$ cat config.mk
export PLATFORM = ihp-sg13g2
export DESIGN_NAME = lcd_line_writer
export DESIGN_NICKNAME = d
export VERILOG_FILES = /design/src/rtl/lcd_pkg.sv /design/src/rtl/lcd_byte_writer.sv /design/src/rtl/lcd_line_writer.sv
export SDC_FILE = /design/constraint.sdc
export NUM_CORES = 1
export LEC_CHECK = 0
export ABC_AREA = 1
export BUFFER_PORTS_ARGS = -buffer_cell sg13g2_buf_4
export CAP_MARGIN = 20
export CORE_MARGIN = 22
export CORE_UTILIZATION = 62
export CTS_BUF_LIST = sg13g2_buf_4
export CTS_CLUSTER_SIZE = 7
export DETAILED_ROUTE_END_ITERATION = 7
export HOLD_SLACK_MARGIN = 0.15
export MAX_ROUTING_LAYER = Metal4
export PLACE_DENSITY = 0.95
export SYNTH_ARGS = -nofsm -noshare
export SYNTH_HDL_FRONTEND = slang
export SYNTH_SLANG_ARGS = --single-unit
export TNS_END_PERCENT = 5
$ cat constraint.sdc
create_clock -name clk -period 5.63 [get_ports clk]
set_clock_uncertainty 0.15 [all_clocks]
set_input_delay 0.563 -clock clk [delete_from_list [all_inputs] [get_ports clk]]
set_output_delay 0.563 -clock clk [all_outputs]
set_load 0.02 [all_outputs]
$ cat src/rtl/lcd_pkg.sv
// Shared constants, state types and byte helpers for the HD44780 line writer.
package lcd_pkg;

  localparam logic [7:0] LCD_FUNC_SET = 8'h38;
  localparam logic [7:0] LCD_DISP_ON  = 8'h0C;
  localparam logic [7:0] LCD_ENTRY    = 8'h06;
  localparam logic [7:0] LCD_CLEAR    = 8'h01;
  localparam logic [7:0] LCD_DDRAM    = 8'h80;
  localparam logic [7:0] LCD_ROW1_OFS = 8'h40;

  typedef enum logic [2:0] {
    ST_PWRUP,
    ST_INIT,
    ST_IDLE,
    ST_ADDR,
    ST_CHAR
  } topState_e;

  typedef enum logic [1:0] {
    PH_IDLE,
    PH_SETUP,
    PH_PULSE,
    PH_WAIT
  } bytePhase_e;

  function automatic logic [7:0] initCmd(input logic [1:0] idx);
    logic [7:0] cmd;
    case (idx)
      2'd0:    cmd = LCD_FUNC_SET;
      2'd1:    cmd = LCD_DISP_ON;
      2'd2:    cmd = LCD_ENTRY;
      default: cmd = LCD_CLEAR;
    endcase
    return cmd;
  endfunction

  // Column 0 lives in the top byte, so column idx starts at bit 8*(15-idx).
  function automatic logic [7:0] charAt(input logic [127:0] line, input logic [3:0] idx);
    return line[{~idx, 3'b000} +: 8];
  endfunction

endpackage

$ cat src/rtl/lcd_byte_writer.sv
// Writes one byte to the LCD bus: SETUP with E low, E pulse, then the settle wait.
module lcd_byte_writer import lcd_pkg::*; #(
  parameter int SETUP_CYC      = 4,
  parameter int E_PULSE_CYC    = 25,
  parameter int WAIT_CYC       = 2500,
  parameter int CLEAR_WAIT_CYC = 100000
) (
  input  logic       clk,
  input  logic       rst_n,
  input  logic       start_i,
  input  logic       rs_i,
  input  logic [7:0] data_i,
  input  logic       long_wait_i,
  output logic       done_o,
  output logic       lcd_e_o,
  output logic       lcd_rs_o,
  output logic [7:0] lcd_data_o
);

  localparam int MAX_A   = (SETUP_CYC > E_PULSE_CYC) ? SETUP_CYC : E_PULSE_CYC;
  localparam int MAX_B   = (WAIT_CYC > CLEAR_WAIT_CYC) ? WAIT_CYC : CLEAR_WAIT_CYC;
  localparam int CNT_MAX = (MAX_A > MAX_B) ? MAX_A : MAX_B;
  localparam int CNT_W   = $clog2(CNT_MAX + 1);

  bytePhase_e       phase_q, phase_d;
  logic [CNT_W-1:0] cnt_q, cnt_d;
  logic             e_q, e_d;
  logic             rs_q, rs_d;
  logic [7:0]       data_q, data_d;
  logic             long_q, long_d;
  logic             cntLast;

  always_ff @(posedge clk or negedge rst_n) begin
    if (!rst_n) begin
      phase_q <= PH_IDLE;
      cnt_q   <= '0;
      e_q     <= 1'b0;
      rs_q    <= 1'b0;
      data_q  <= 8'h00;
      long_q  <= 1'b0;
    end else begin
      phase_q <= phase_d;
      cnt_q   <= cnt_d;
      e_q     <= e_d;
      rs_q    <= rs_d;
      data_q  <= data_d;
      long_q  <= long_d;
    end
  end

  assign cntLast = (cnt_q == '0);

  // A start in the last WAIT cycle chains straight into the next SETUP with no gap.
  always_comb begin
    phase_d = phase_q;
    cnt_d   = cnt_q;
    e_d     = e_q;
    rs_d    = rs_q;
    data_d  = data_q;
    long_d  = long_q;
    done_o  = 1'b0;

    case (phase_q)
      PH_SETUP: begin
        if (cntLast) begin
          phase_d = PH_PULSE;
          cnt_d   = CNT_W'(E_PULSE_CYC - 1);
          e_d     = 1'b1;
        end else begin
          cnt_d = cnt_q - 1'b1;
        end
      end
      PH_PULSE: begin
        if (cntLast) begin
          phase_d = PH_WAIT;
          cnt_d   = long_q ? CNT_W'(CLEAR_WAIT_CYC - 1) : CNT_W'(WAIT_CYC - 1);
          e_d     = 1'b0;
        end else begin
          cnt_d = cnt_q - 1'b1;
        end
      end
      PH_WAIT: begin
        if (cntLast) begin
          phase_d = PH_IDLE;
          done_o  = 1'b1;
        end else begin
          cnt_d = cnt_q - 1'b1;
        end
      end
      default: ;
    endcase

    if (start_i) begin
      phase_d = PH_SETUP;
      cnt_d   = CNT_W'(SETUP_CYC - 1);
      e_d     = 1'b0;
      rs_d    = rs_i;
      data_d  = data_i;
      long_d  = long_wait_i;
    end
  end

  assign lcd_e_o    = e_q;
  assign lcd_rs_o   = rs_q;
  assign lcd_data_o = data_q;

endmodule

$ cat src/rtl/lcd_line_writer.sv
// Power-up/init sequencer for a 16x2 HD44780 LCD that then writes whole 16-char lines on request.
module lcd_line_writer import lcd_pkg::*; #(
  parameter int POWERUP_CYC    = 750000,
  parameter int SETUP_CYC      = 4,
  parameter int E_PULSE_CYC    = 25,
  parameter int WAIT_CYC       = 2500,
  parameter int CLEAR_WAIT_CYC = 100000
) (
  input  logic         clk,
  input  logic         rst_n,
  input  logic         req,
  input  logic         line_sel,
  input  logic [127:0] line_data,
  output logic         ack,
  output logic         busy,
  output logic         done,
  output logic         init_done,
  output logic         lcd_rs,
  output logic         lcd_rw,
  output logic         lcd_e,
  output logic [7:0]   lcd_data
);

  localparam int PWR_W = $clog2(POWERUP_CYC + 1);

  topState_e      state_q, state_d;
  logic [PWR_W-1:0] pwrCnt_q, pwrCnt_d;
  logic [1:0]     initIdx_q, initIdx_d;
  logic [3:0]     charIdx_q, charIdx_d;
  logic [127:0]   line_q, line_d;
  logic           ack_q, ack_d;
  logic           busy_q, busy_d;
  logic           done_q, done_d;
  logic           initDone_q, initDone_d;

  logic           bwStart;
  logic           bwRs;
  logic [7:0]     bwData;
  logic           bwLong;
  logic           byteDone;

  lcd_byte_writer #(
    .SETUP_CYC      (SETUP_CYC),
    .E_PULSE_CYC    (E_PULSE_CYC),
    .WAIT_CYC       (WAIT_CYC),
    .CLEAR_WAIT_CYC (CLEAR_WAIT_CYC)
  ) u_byte (
    .clk         (clk),
    .rst_n       (rst_n),
    .start_i     (bwStart),
    .rs_i        (bwRs),
    .data_i      (bwData),
    .long_wait_i (bwLong),
    .done_o      (byteDone),
    .lcd_e_o     (lcd_e),
    .lcd_rs_o    (lcd_rs),
    .lcd_data_o  (lcd_data)
  );

  always_ff @(posedge clk or negedge rst_n) begin
    if (!rst_n) begin
      state_q    <= ST_PWRUP;
      pwrCnt_q   <= '0;
      initIdx_q  <= '0;
      charIdx_q  <= '0;
      line_q     <= '0;
      ack_q      <= 1'b0;
      busy_q     <= 1'b0;
      done_q     <= 1'b0;
      initDone_q <= 1'b0;
    end else begin
      state_q    <= state_d;
      pwrCnt_q   <= pwrCnt_d;
      initIdx_q  <= initIdx_d;
      charIdx_q  <= charIdx_d;
      line_q     <= line_d;
      ack_q      <= ack_d;
      busy_q     <= busy_d;
      done_q     <= done_d;
      initDone_q <= initDone_d;
    end
  end

  // Each state launches its next byte on the edge the previous byte's wait ends.
  always_comb begin
    state_d    = state_q;
    pwrCnt_d   = pwrCnt_q;
    initIdx_d  = initIdx_q;
    charIdx_d  = charIdx_q;
    line_d     = line_q;
    ack_d      = 1'b0;
    busy_d     = busy_q;
    done_d     = 1'b0;
    initDone_d = initDone_q;
    bwStart    = 1'b0;
    bwRs       = 1'b0;
    bwData     = 8'h00;
    bwLong     = 1'b0;

    case (state_q)
      ST_PWRUP: begin
        if (pwrCnt_q == PWR_W'(POWERUP_CYC - 1)) begin
          state_d   = ST_INIT;
          initIdx_d = 2'd0;
          bwStart   = 1'b1;
          bwData    = initCmd(2'd0);
        end else begin
          pwrCnt_d = pwrCnt_q + 1'b1;
        end
      end
      ST_INIT: begin
        if (byteDone) begin
          if (initIdx_q == 2'd3) begin
            state_d    = ST_IDLE;
            initDone_d = 1'b1;
          end else begin
            initIdx_d = initIdx_q + 2'd1;
            bwStart   = 1'b1;
            bwData    = initCmd(initIdx_q + 2'd1);
            bwLong    = (initIdx_q == 2'd2);
          end
        end
      end
      ST_IDLE: begin
        // The address byte itself is captured by the byte writer, which holds the row choice.
        if (initDone_q && req) begin
          state_d = ST_ADDR;
          line_d  = line_data;
          ack_d   = 1'b1;
          busy_d  = 1'b1;
          bwStart = 1'b1;
          bwData  = LCD_DDRAM | (line_sel ? LCD_ROW1_OFS : 8'h00);
        end
      end
      ST_ADDR: begin
        if (byteDone) begin
          state_d   = ST_CHAR;
          charIdx_d = 4'd0;
          bwStart   = 1'b1;
          bwRs      = 1'b1;
          bwData    = charAt(line_q, 4'd0);
        end
      end
      ST_CHAR: begin
        if (byteDone) begin
          if (charIdx_q == 4'd15) begin
            state_d = ST_IDLE;
            done_d  = 1'b1;
            busy_d  = 1'b0;
          end else begin
            charIdx_d = charIdx_q + 4'd1;
            bwStart   = 1'b1;
            bwRs      = 1'b1;
            bwData    = charAt(line_q, charIdx_q + 4'd1);
          end
        end
      end
      default: state_d = ST_PWRUP;
    endcase
  end

  assign ack       = ack_q;
  assign busy      = busy_q;
  assign done      = done_q;
  assign init_done = initDone_q;
  assign lcd_rw    = 1'b0;

endmodule

==> results of run 1 <==
==> what timing repair did <==
item | 4_1_cts | 5_1_grt
hold buffers | 6 | 8
endpoints found under the hold margin | 6 | 8
setup buffers | 0 | 0
resized for setup | 0 | 0
==> kinds of logic after synthesis <==
logic type / after synthesis / share of synthesized area, %
AOI/OAI and AO/OA: 116 / 7.66
other: 1 / 0.0458
DFF: 191 / 59.1
and+or+nand+nor: 224 / 12.2
xor gates and xnor gates: 28 / 2.57
buffers and inverters: 85 / 3.80
muxes: 128 / 14.7
==> worst min-delay path by stage <==
stage	endpoint	cells past startpoint	start
3_5_place_dp	pwrCnt_q[14]	1	pwrCnt_q[14]
6_report	init_done	1	init_done
2_1_floorplan	pwrCnt_q[19]	1	pwrCnt_q[19]
4_1_cts	pwrCnt_q[13]	2	pwrCnt_q[13]
5_1_grt	line_q[11]	2	line_data[11]
3_3_place_gp	pwrCnt_q[19]	1	pwrCnt_q[19]
==> state kept, by name (all words and copies together) (netlist names) <==
name	count
u_byte.lcd_rs_o	1
pwrCnt_q	20
init_done	1
line_q	128
u_byte.long_q	1
ack	1
u_byte.lcd_e_o	1
u_byte.cnt_q	17
busy	1
u_byte.lcd_data_o	8
u_byte.phase_q	2
charIdx_q	4
done	1
initIdx_q	2
state_q	3
==> routing by layer <==
layer / vias up / global-route usage, %
Metal5: - / -
Metal4: 0 / 0.629
Metal3: 270 / 16.2
Metal2: 3242 / 27.8
Metal1: 3392 / -
==> critical path, cell delays in order (launching register included) <==
cell,delay (ps)
dfrbpq_1,230
nor2_2,110
nand4_1,210
nor3_2,170
nand4_1,270
nor3_2,200
nand3_1,200
nor3_2,160
nand3_1,140
a21oi_2,180
nor2_2,140
buf_1,170
buf_1,170
nand2b_1,100
a21oi_1,70
==> layout make-up <==
| class | instances | area [µm²] | area share (%) |
|---|---|---|---|
| flip-flops and latches | 191 | 9360 | 48.9 |
| tie cells | 1 | 7.26 | 0.0379 |
| clock inverters | 1 | 5.44 | 0.0284 |
| multi-input cells | 496 | 5870 | 30.7 |
| clock buffers | 49 | 711 | 3.72 |
| repair buffers | 238 | 2910 | 15.2 |
| inverters | 49 | 285 | 1.49 |
==> layout by cell type, fill, tap and decap left out, drive strengths merged, types with 5 or more instances in the layout <==
| master | instances |
|---|---|
| a21oi | 25 |
| a22oi | 72 |
| buf | 273 |
| dfrbpq | 191 |
| dlygate4sd3 | 14 |
| inv | 50 |
| mux2 | 128 |
| nand2 | 77 |
| nand2b | 8 |
| nand3 | 64 |
| nand4 | 15 |
| nor2 | 34 |
| nor2b | 6 |
| nor3 | 14 |
| o21ai | 13 |
| xnor2 | 23 |
| xor2 | 5 |
==> power by group through the flow <==
stage / clock (mW) / combinational (mW) / sequential, mW
floorplan: 0 / 0.0300 / 1.85
CTS: 0.636 / 0.111 / 1.84
global placement: 0 / 0.107 / 1.86
detailed placement: 0 / 0.110 / 1.86
global route: 0.687 / 0.122 / 1.84
finish: 0.639 / 0.115 / 1.84
==> stage by stage <==
step	power [mW]	hold slack (ps)	setup slack [ps]
finish	2.59	149	2860
global route	2.65	152	2590
CTS	2.59	151	2920
detailed placement	1.97	123	2930
global placement	1.96	118	3090
floorplan	1.88	106	3390
==> reports/metrics.cfg, run 1 <==
[status]
status=finished with violations
violations=max-fanout violations

[layout]
final_cell_count_no_fill=1025
drive_gt1_share_pct=20.3
area_growth_pct=20.9
nFillCells=967
nets=1158
final_area_mm2=0.0191
fin_util_pct=75.7
insertedDiodeCount=0

[hold_path]
min_path_type=reg2reg

[critical_path]
cp.arrival_ps=2900
r2r_end=u_byte.cnt_q[8]
worstSetupPathType=reg2reg
ff2ff_setup_slack_ps=2860
reg2reg_from=u_byte.cnt_q[0]
start_kind=flip-flop
r2r_cells=14
worst-path-max-fanout=8
endpoint=u_byte.cnt_q[8]
crit_start=u_byte.cnt_q[0]
required_ps=5760
setup.worst_path.end_class=flip-flop

[synth]
avgSynthCellArea_um2=20.5
postSynthRegisterBits=191
synthTopCellsByArea=dfrbpq_1 59%, mux2_1 15%, a22oi_1 4.9%, nand3_1 3.7%, nand2_1 3.4%
synth_ff_type=dfrbpq_1
synth_area_mm2=0.0158
postSynthCellCount=773
netlist_top_cells_count=191 x dfrbpq_1, 128 x mux2_1, 74 x nand2_1, 72 x a22oi_1, 64 x nand3_1
ys_seq_area_share_pct=59.1
synth_top_area_share_pct=59.1
yosysUniqueCellTypes=31
yosysMostFrequentCell=dfrbpq_1
yosysTopAreaCell=dfrbpq_1
syn_nets=905
yosysWarningCount=1

[placement]
dp_cells=961
placed_area_mm2=0.0182
io_buffers=145
dpl.hpwl_um=26300
gp_congestion=0.682

[power]
p_sw_share_pct=14.6
p_leak_nw=542
power.switching_uw=379
p_int_mw=2.21
pwr-share-seq_pct=70.9
p_comb_share_pct=4.4
clockPowerShare_pct=24.6
pwr_density_cell_mw_per_mm2=135
vdd_drop_max_mv=2.05

[detailed_routing]
dr_wl_metal3_um=14400
wl_metal4_um=1950
drt-pass1-iter-count=5
highest_layer=Metal4
wl_per_cell_um=33.1
drcViolationCount=0
drt_iter0_markers=541
viasPerCell=6.74
routed_wl_um=34000
routedLengthmetal2_um=17600
vias=6904
ant_nets=0

[timing]
hold_viol=0
drv_fanout=1
rsz0062_at_grt=no
setup-tns-final_ps=0
max_slew_margin_pct=82.8
final.period_utilization_pct=49.3
finalSetupViolCount=0
slew_violations=0
min_period_ps=2770
worst_slew_pin_slew_ps=430
fmax_ghz=0.361

[die]
boundaryPins=147
placementRows=42
dieArea_mm2=0.0415
fp.dieW_um=204
dieHeight_um=204
n_tap_cell=0
initial_utilization_pct=62.6
core_mm2=0.0253

[global_route]
grt_pass1_wl_um=51100
antenna_found_initial=0
grt_use_total_pct=15.0
grt_pass1_vias=7143
grt_overflow=0
grt_max_degree=17

[clock_tree]
h-tree-depth=5
cts-root-buf=buf_4
path_clk_slew_ps=40
cts.path.max_buffers=3
cts_tree=done
clkSinkCount=191
insertion_delay_ps=410
cts-buffers-inserted=49

[run]
drv_cap=0

Power figures use the tool's default switching activity.
==> run 2, diff against run 1 <==
--- a/config.mk
+++ b/config.mk
@@ -9,7 +9,7 @@
 export BUFFER_PORTS_ARGS = -buffer_cell sg13g2_buf_4
 export CAP_MARGIN = 20
 export CORE_MARGIN = 22
-export CORE_UTILIZATION = 62
+export CORE_UTILIZATION = 58
 export CTS_BUF_LIST = sg13g2_buf_4
 export CTS_CLUSTER_SIZE = 7
 export DETAILED_ROUTE_END_ITERATION = 7
==> constraint.sdc (replaced) <==
create_clock -name clk -period 2.8 [get_ports clk]
set_clock_uncertainty 0.15 [all_clocks]
set_input_delay 0.28 -clock clk [delete_from_list [all_inputs] [get_ports clk]]
set_output_delay 0.28 -clock clk [all_outputs]
set_load 0.02 [all_outputs]
==> reports/metrics.cfg, run 2 (synthesis gave the netlist of run 1 again) <==
[critical_path]
worst-path-max-fanout=5
cp.arrival_ps=2810
cp_common_cell=nor3_2
required_ps=2940
crit_path_cell_trace=nor2_2 -> nand4_1 -> nor3_2 -> nand4_1 -> buf_2 -> nor3_2 -> nand3_1 -> buf_4 -> nor3_2 -> nand2_2 -> nor2_1 -> nand2_1 -> nor3_1 -> a21oi_1 -> nand2_1
slowest_stage=nor3_1
crit_family=simple AND/OR/NAND/NOR gates
start_kind=flip-flop
worstSetupPathType=reg2reg
cp_num_buf_inv=2
cpPeakStageDelay_ps=290
setup.worst_path.end_class=flip-flop

[layout]
largest_reg_flops=128
area_growth_pct=34.2
nFillCells=824
regMostFlops=line_q
reg.largest.list=line_q: 128 flops, pwrCnt_q: 20 flops, u_byte.cnt_q: 17 flops
final_common_cell=buf_4
final_cell_mix=195 x buf_4, 191 x dfrbpq_1, 137 x dlygate4sd3_1
drive_gt1_share_pct=18.2
insertedDiodeCount=0
nets=1294

[timing]
max_slew_margin_pct=82.3
fmax_ghz=0.375
fin_hold_ws_ps=149
finalSetupViolCount=0
hold_viol=0
worst_slew_pin_slew_ps=443
drv_fanout=1
final.period_utilization_pct=95.3
slew_violations=0
min_period_ps=2670
fin_ws_ps=131

[global_route]
grt_overflow=0
grt_max_degree=17
antenna_found_initial=0
grt_pass1_vias=8067
grt_use_total_pct=18.9
grt_pass1_wl_um=66300

[clock_tree]
insertion_delay_ps=430
post_cts_resized=0
cts.path.max_buffers=3
path_clk_slew_ps=40
clkSinkCount=191
cts-buffers-inserted=49
cts_tree=done
h-tree-depth=5
cts-root-buf=buf_4

[placement]
io_buffers=145
dpl.hpwl_um=26700
dpl_worst_slack_ps=199
gp_congestion=0.677

[detailed_routing]
drt-pass1-iter-count=5
drcViolationCount=0
viasPerCell=7.31
wl_metal4_um=6070
dr_wl_metal3_um=16100
wl_per_cell_um=38.7
routedLengthmetal2_um=22800
routed_wl_um=45000
vias=8487
drt_iter0_markers=819
ant_nets=0

[die]
initial_utilization_pct=59.0
n_tap_cell=0
fp.dieW_um=209
dieArea_mm2=0.0438
boundaryPins=147
dieHeight_um=209
placementRows=43
core_mm2=0.0268

[power]
pwr_density_cell_mw_per_mm2=256
p_total_mw=5.43
vdd_drop_max_mv=4.60
p_leak_nw=575

[run]
drv_cap=0

[hold_path]
min_path_type=reg2reg

[status]
violations=max-fanout violations
status=finished with violations

-- run 2: cell count changes in the layout (fill, tap and decap cells not counted) --
| cell | change |
|---|---|
| dlygate4sd3_1 | +123 |
| buf_1 | +10 |
| buf_4 | +1 |
| buf_2 | +2 |
-- run 2: routing by layer --
layer | GRT usage, % | share of wire (%) | vias to the layer above
Metal5 | - | 0 | -
Metal1 | - | - | 3676
Metal2 | 38.0 | 51 | 4053
Metal3 | 16.5 | 36 | 758
Metal4 | 2.90 | 13 | 0
-- run 2: worst paths after layout --
path / start / end / slack (ps) / cells past startpoint
worst max register to register: u_byte.cnt_q[0] / u_byte.cnt_q[10] / 130 / 15
worst max-delay path: u_byte.cnt_q[0] / u_byte.cnt_q[10] / 130 / 15
min in group asynchronous: rst_n / line_q[60] / 300 / 2
max in group asynchronous: rst_n / line_q[24] / 1320 / 5
worst min-delay path: pwrCnt_q[5] / pwrCnt_q[5] / 150 / 1
worst min register to register: pwrCnt_q[5] / pwrCnt_q[5] / 150 / 1
-- run 2: repair_timing --
action | 4_1_cts | 5_1_grt
setup endpoints to repair | 0 | 37
endpoints found under the hold margin | 148 | 0
hold buffers | 137 | 0
setup buffers | 0 | 7
-- run 2: stage by stage --
stage | util [%] | std cells | TNS [ps] | instance area, µm²
2_1_floorplan | - | 773 | 0 | 15800
3_3_place_gp | 68.0 | 967 | 0 | 18200
3_5_place_dp | 68.0 | 967 | 0 | 18200
4_1_cts | 79.0 | 1154 | 0 | 21200
5_1_grt | 79.2 | 1161 | -41.9 | 21300
6_report | 79.2 | 1161 | 0 | 21300
-- run 2: layout make-up --
type | instances | area, µm² | share of cell area [%]
flip-flops and latches | 191 | 9360 | 44.0
clock buffers | 49 | 711 | 3.35
tie cells | 1 | 7.26 | 0.0341
multi-input cells | 496 | 5870 | 27.6
clock inverters | 1 | 5.44 | 0.0256
inverters | 49 | 285 | 1.34
repair buffers | 374 | 5020 | 23.6
-- run 2: report_power, final --
group,internal [mW],switching [mW]
clock network,0.644,0.724
registers,3.66,0.0458
logic,0.239,0.122
total,4.54,0.891
==> run 3, diff against run 2 <==
--- a/config.mk
+++ b/config.mk
@@ -9,7 +9,7 @@
 export BUFFER_PORTS_ARGS = -buffer_cell sg13g2_buf_4
 export CAP_MARGIN = 20
 export CORE_MARGIN = 22
-export CORE_UTILIZATION = 58
+export CORE_UTILIZATION = 62
 export CTS_BUF_LIST = sg13g2_buf_4
 export CTS_CLUSTER_SIZE = 7
 export DETAILED_ROUTE_END_ITERATION = 7
==> constraint.sdc (replaced) <==
create_clock -name clk -period 3.3 [get_ports clk]
set_clock_uncertainty 0.15 [all_clocks]
set_input_delay 0.33 -clock clk [delete_from_list [all_inputs] [get_ports clk]]
set_output_delay 0.33 -clock clk [all_outputs]
set_load 0.02 [all_outputs]
==> reports/metrics.cfg, run 3 (synthesis gave the netlist of run 1 again) <==
[status]
status=finished with violations
violations=max-fanout violations

[run]
drv_cap=0

[timing]
setup-tns-final_ps=0
max_slew_margin_pct=81.0
final.period_utilization_pct=91.5
worst_slew_pin_slew_ps=477
min_period_ps=3020
finalSetupViolCount=0
slew_violations=0
drv_fanout=1
rsz0062_at_grt=no
fin_ws_ps=282
fmax_ghz=0.331
hold_viol=0

[layout]
regMostFlops=line_q
reg.largest.list=line_q: 128 flops, pwrCnt_q: 20 flops, u_byte.cnt_q: 17 flops
final_common_cell=buf_4
nets=1287
largest_reg_flops=128
area_growth_pct=34.0
drive_gt1_share_pct=18.1
final_cell_mix=194 x buf_4, 191 x dfrbpq_1, 140 x dlygate4sd3_1
insertedDiodeCount=0

[die]
boundaryPins=147
initial_utilization_pct=62.6
fp.dieW_um=204
placementRows=42
dieHeight_um=204
core_mm2=0.0253
dieArea_mm2=0.0415
n_tap_cell=0

[power]
vdd_drop_max_mv=3.29
p_int_mw=3.85
p_sw_share_pct=16.1
p_comb_share_pct=6.6
power.switching_uw=740
clockPowerShare_pct=25.0
pwr-share-seq_pct=68.4
p_leak_nw=474
pwr_density_cell_mw_per_mm2=216

[critical_path]
reg2reg_from=u_byte.cnt_q[0]
cpPeakStageDelay_ps=230
worstSetupPathType=reg2reg
cp.arrival_ps=3120
crit_family=simple AND/OR/NAND/NOR gates
crit_path_cell_trace=nor2_2 -> nand4_1 -> nor3_2 -> nand4_1 -> buf_2 -> nor3_2 -> nand3_1 -> nor3_2 -> nand3_1 -> buf_1 -> a21oi_2 -> nor2_2 -> buf_1 -> nand2_1 -> nand4_1
start_kind=flip-flop
crit_start=u_byte.cnt_q[0]
slowest_stage=dfrbpq_1
cp_num_buf_inv=3
setup.worst_path.end_class=flip-flop
worst-path-max-fanout=8
required_ps=3410

[clock_tree]
h-tree-depth=5
clkSinkCount=191
cts-root-buf=buf_4
cts_tree=done
path_clk_slew_ps=50
cts-buffers-inserted=49
cts.path.max_buffers=3
insertion_delay_ps=400
post_cts_resized=0

[detailed_routing]
vias=8259
ant_nets=0
viasPerCell=7.16
drt-pass1-iter-count=5
routed_wl_um=44600
drt_iter0_markers=677
wl_per_cell_um=38.7
drcViolationCount=0

[hold_path]
min_from=u_byte.cnt_q[12]
min_path_type=reg2reg

[placement]
dpl_worst_slack_ps=419
io_buffers=145
dpl.hpwl_um=26100
gp_congestion=0.678

[global_route]
grt_overflow=0
grt_max_degree=17
antenna_found_initial=0
grt_pass1_vias=8136
grt_pass1_wl_um=65600
grt_use_total_pct=19.7

==> run 3: path summary, 6_finish.rpt <==
path                       slack, ps  cells after the start              endpoint
min                              150                      2      u_byte.cnt_q[12]
min in group asynchronous        370                      2      u_byte.cnt_q[14]
max                              280                     15  u_byte.lcd_data_o[3]
max in group asynchronous       1540                      6            line_q[14]
min reg2reg                      150                      2      u_byte.cnt_q[12]
max reg2reg                      280                     15  u_byte.lcd_data_o[3]
==> run 3: worst reg2reg max path: cells and delay by family (launching register included) <==
family,cells,stage delay (ps)
AND/OR/NAND/NOR,11,1750
buffers and inverters,3,540
flip-flops,1,230
AO/OA/AOI/OAI,1,230
==> run 3: power by group through the flow <==
stage	clock network [mW]	logic, mW	registers, mW
CTS	1.08	0.286	3.14
global route	1.21	0.318	3.14
global placement	0	0.181	3.17
finish	1.15	0.303	3.14
floorplan	0	0.0511	3.16
detailed placement	0	0.187	3.17
==> run 3: layer usage <==
metal / wire (µm) / global-route usage [%] / share of wire, % / vias to the layer above
Metal1: - / - / - / 3650
Metal4: 5410 / 3.17 / 12 / 0
Metal3: 16500 / 18.2 / 37 / 612
Metal5: 0 / - / 0 / -
Metal2: 22700 / 38.0 / 51 / 3997
==> run 3: per-stage QoR <==
stage	std cells	utilization (%)	area (µm²)	hold slack (ps)	power [mW]
floorplan	773	-	15800	106	3.21
global placement	962	72.0	18200	119	3.35
detailed placement	962	72.0	18200	118	3.36
CTS	1152	83.8	21200	150	4.51
global route	1154	83.9	21200	176	4.68
finish	1154	83.9	21200	152	4.59
==> run 3: area by class of cell <==
cell class                      count  area [µm²]
Fill cell                         739        4080
Inverter                           49         285
Multi-Input combinational cell    496        5870
Clock inverter                      1        5.44
Clock buffer                       49         711
Timing Repair Buffer              367        4990
Sequential cell                   191        9360
Tie cell                            1        7.26
==> run 3: timing repair <==
item | CTS | global route
setup buffers | 0 | 2
hold endpoints to repair | 141 | 0
hold buffers | 140 | 0
setup endpoints to repair | 0 | 4
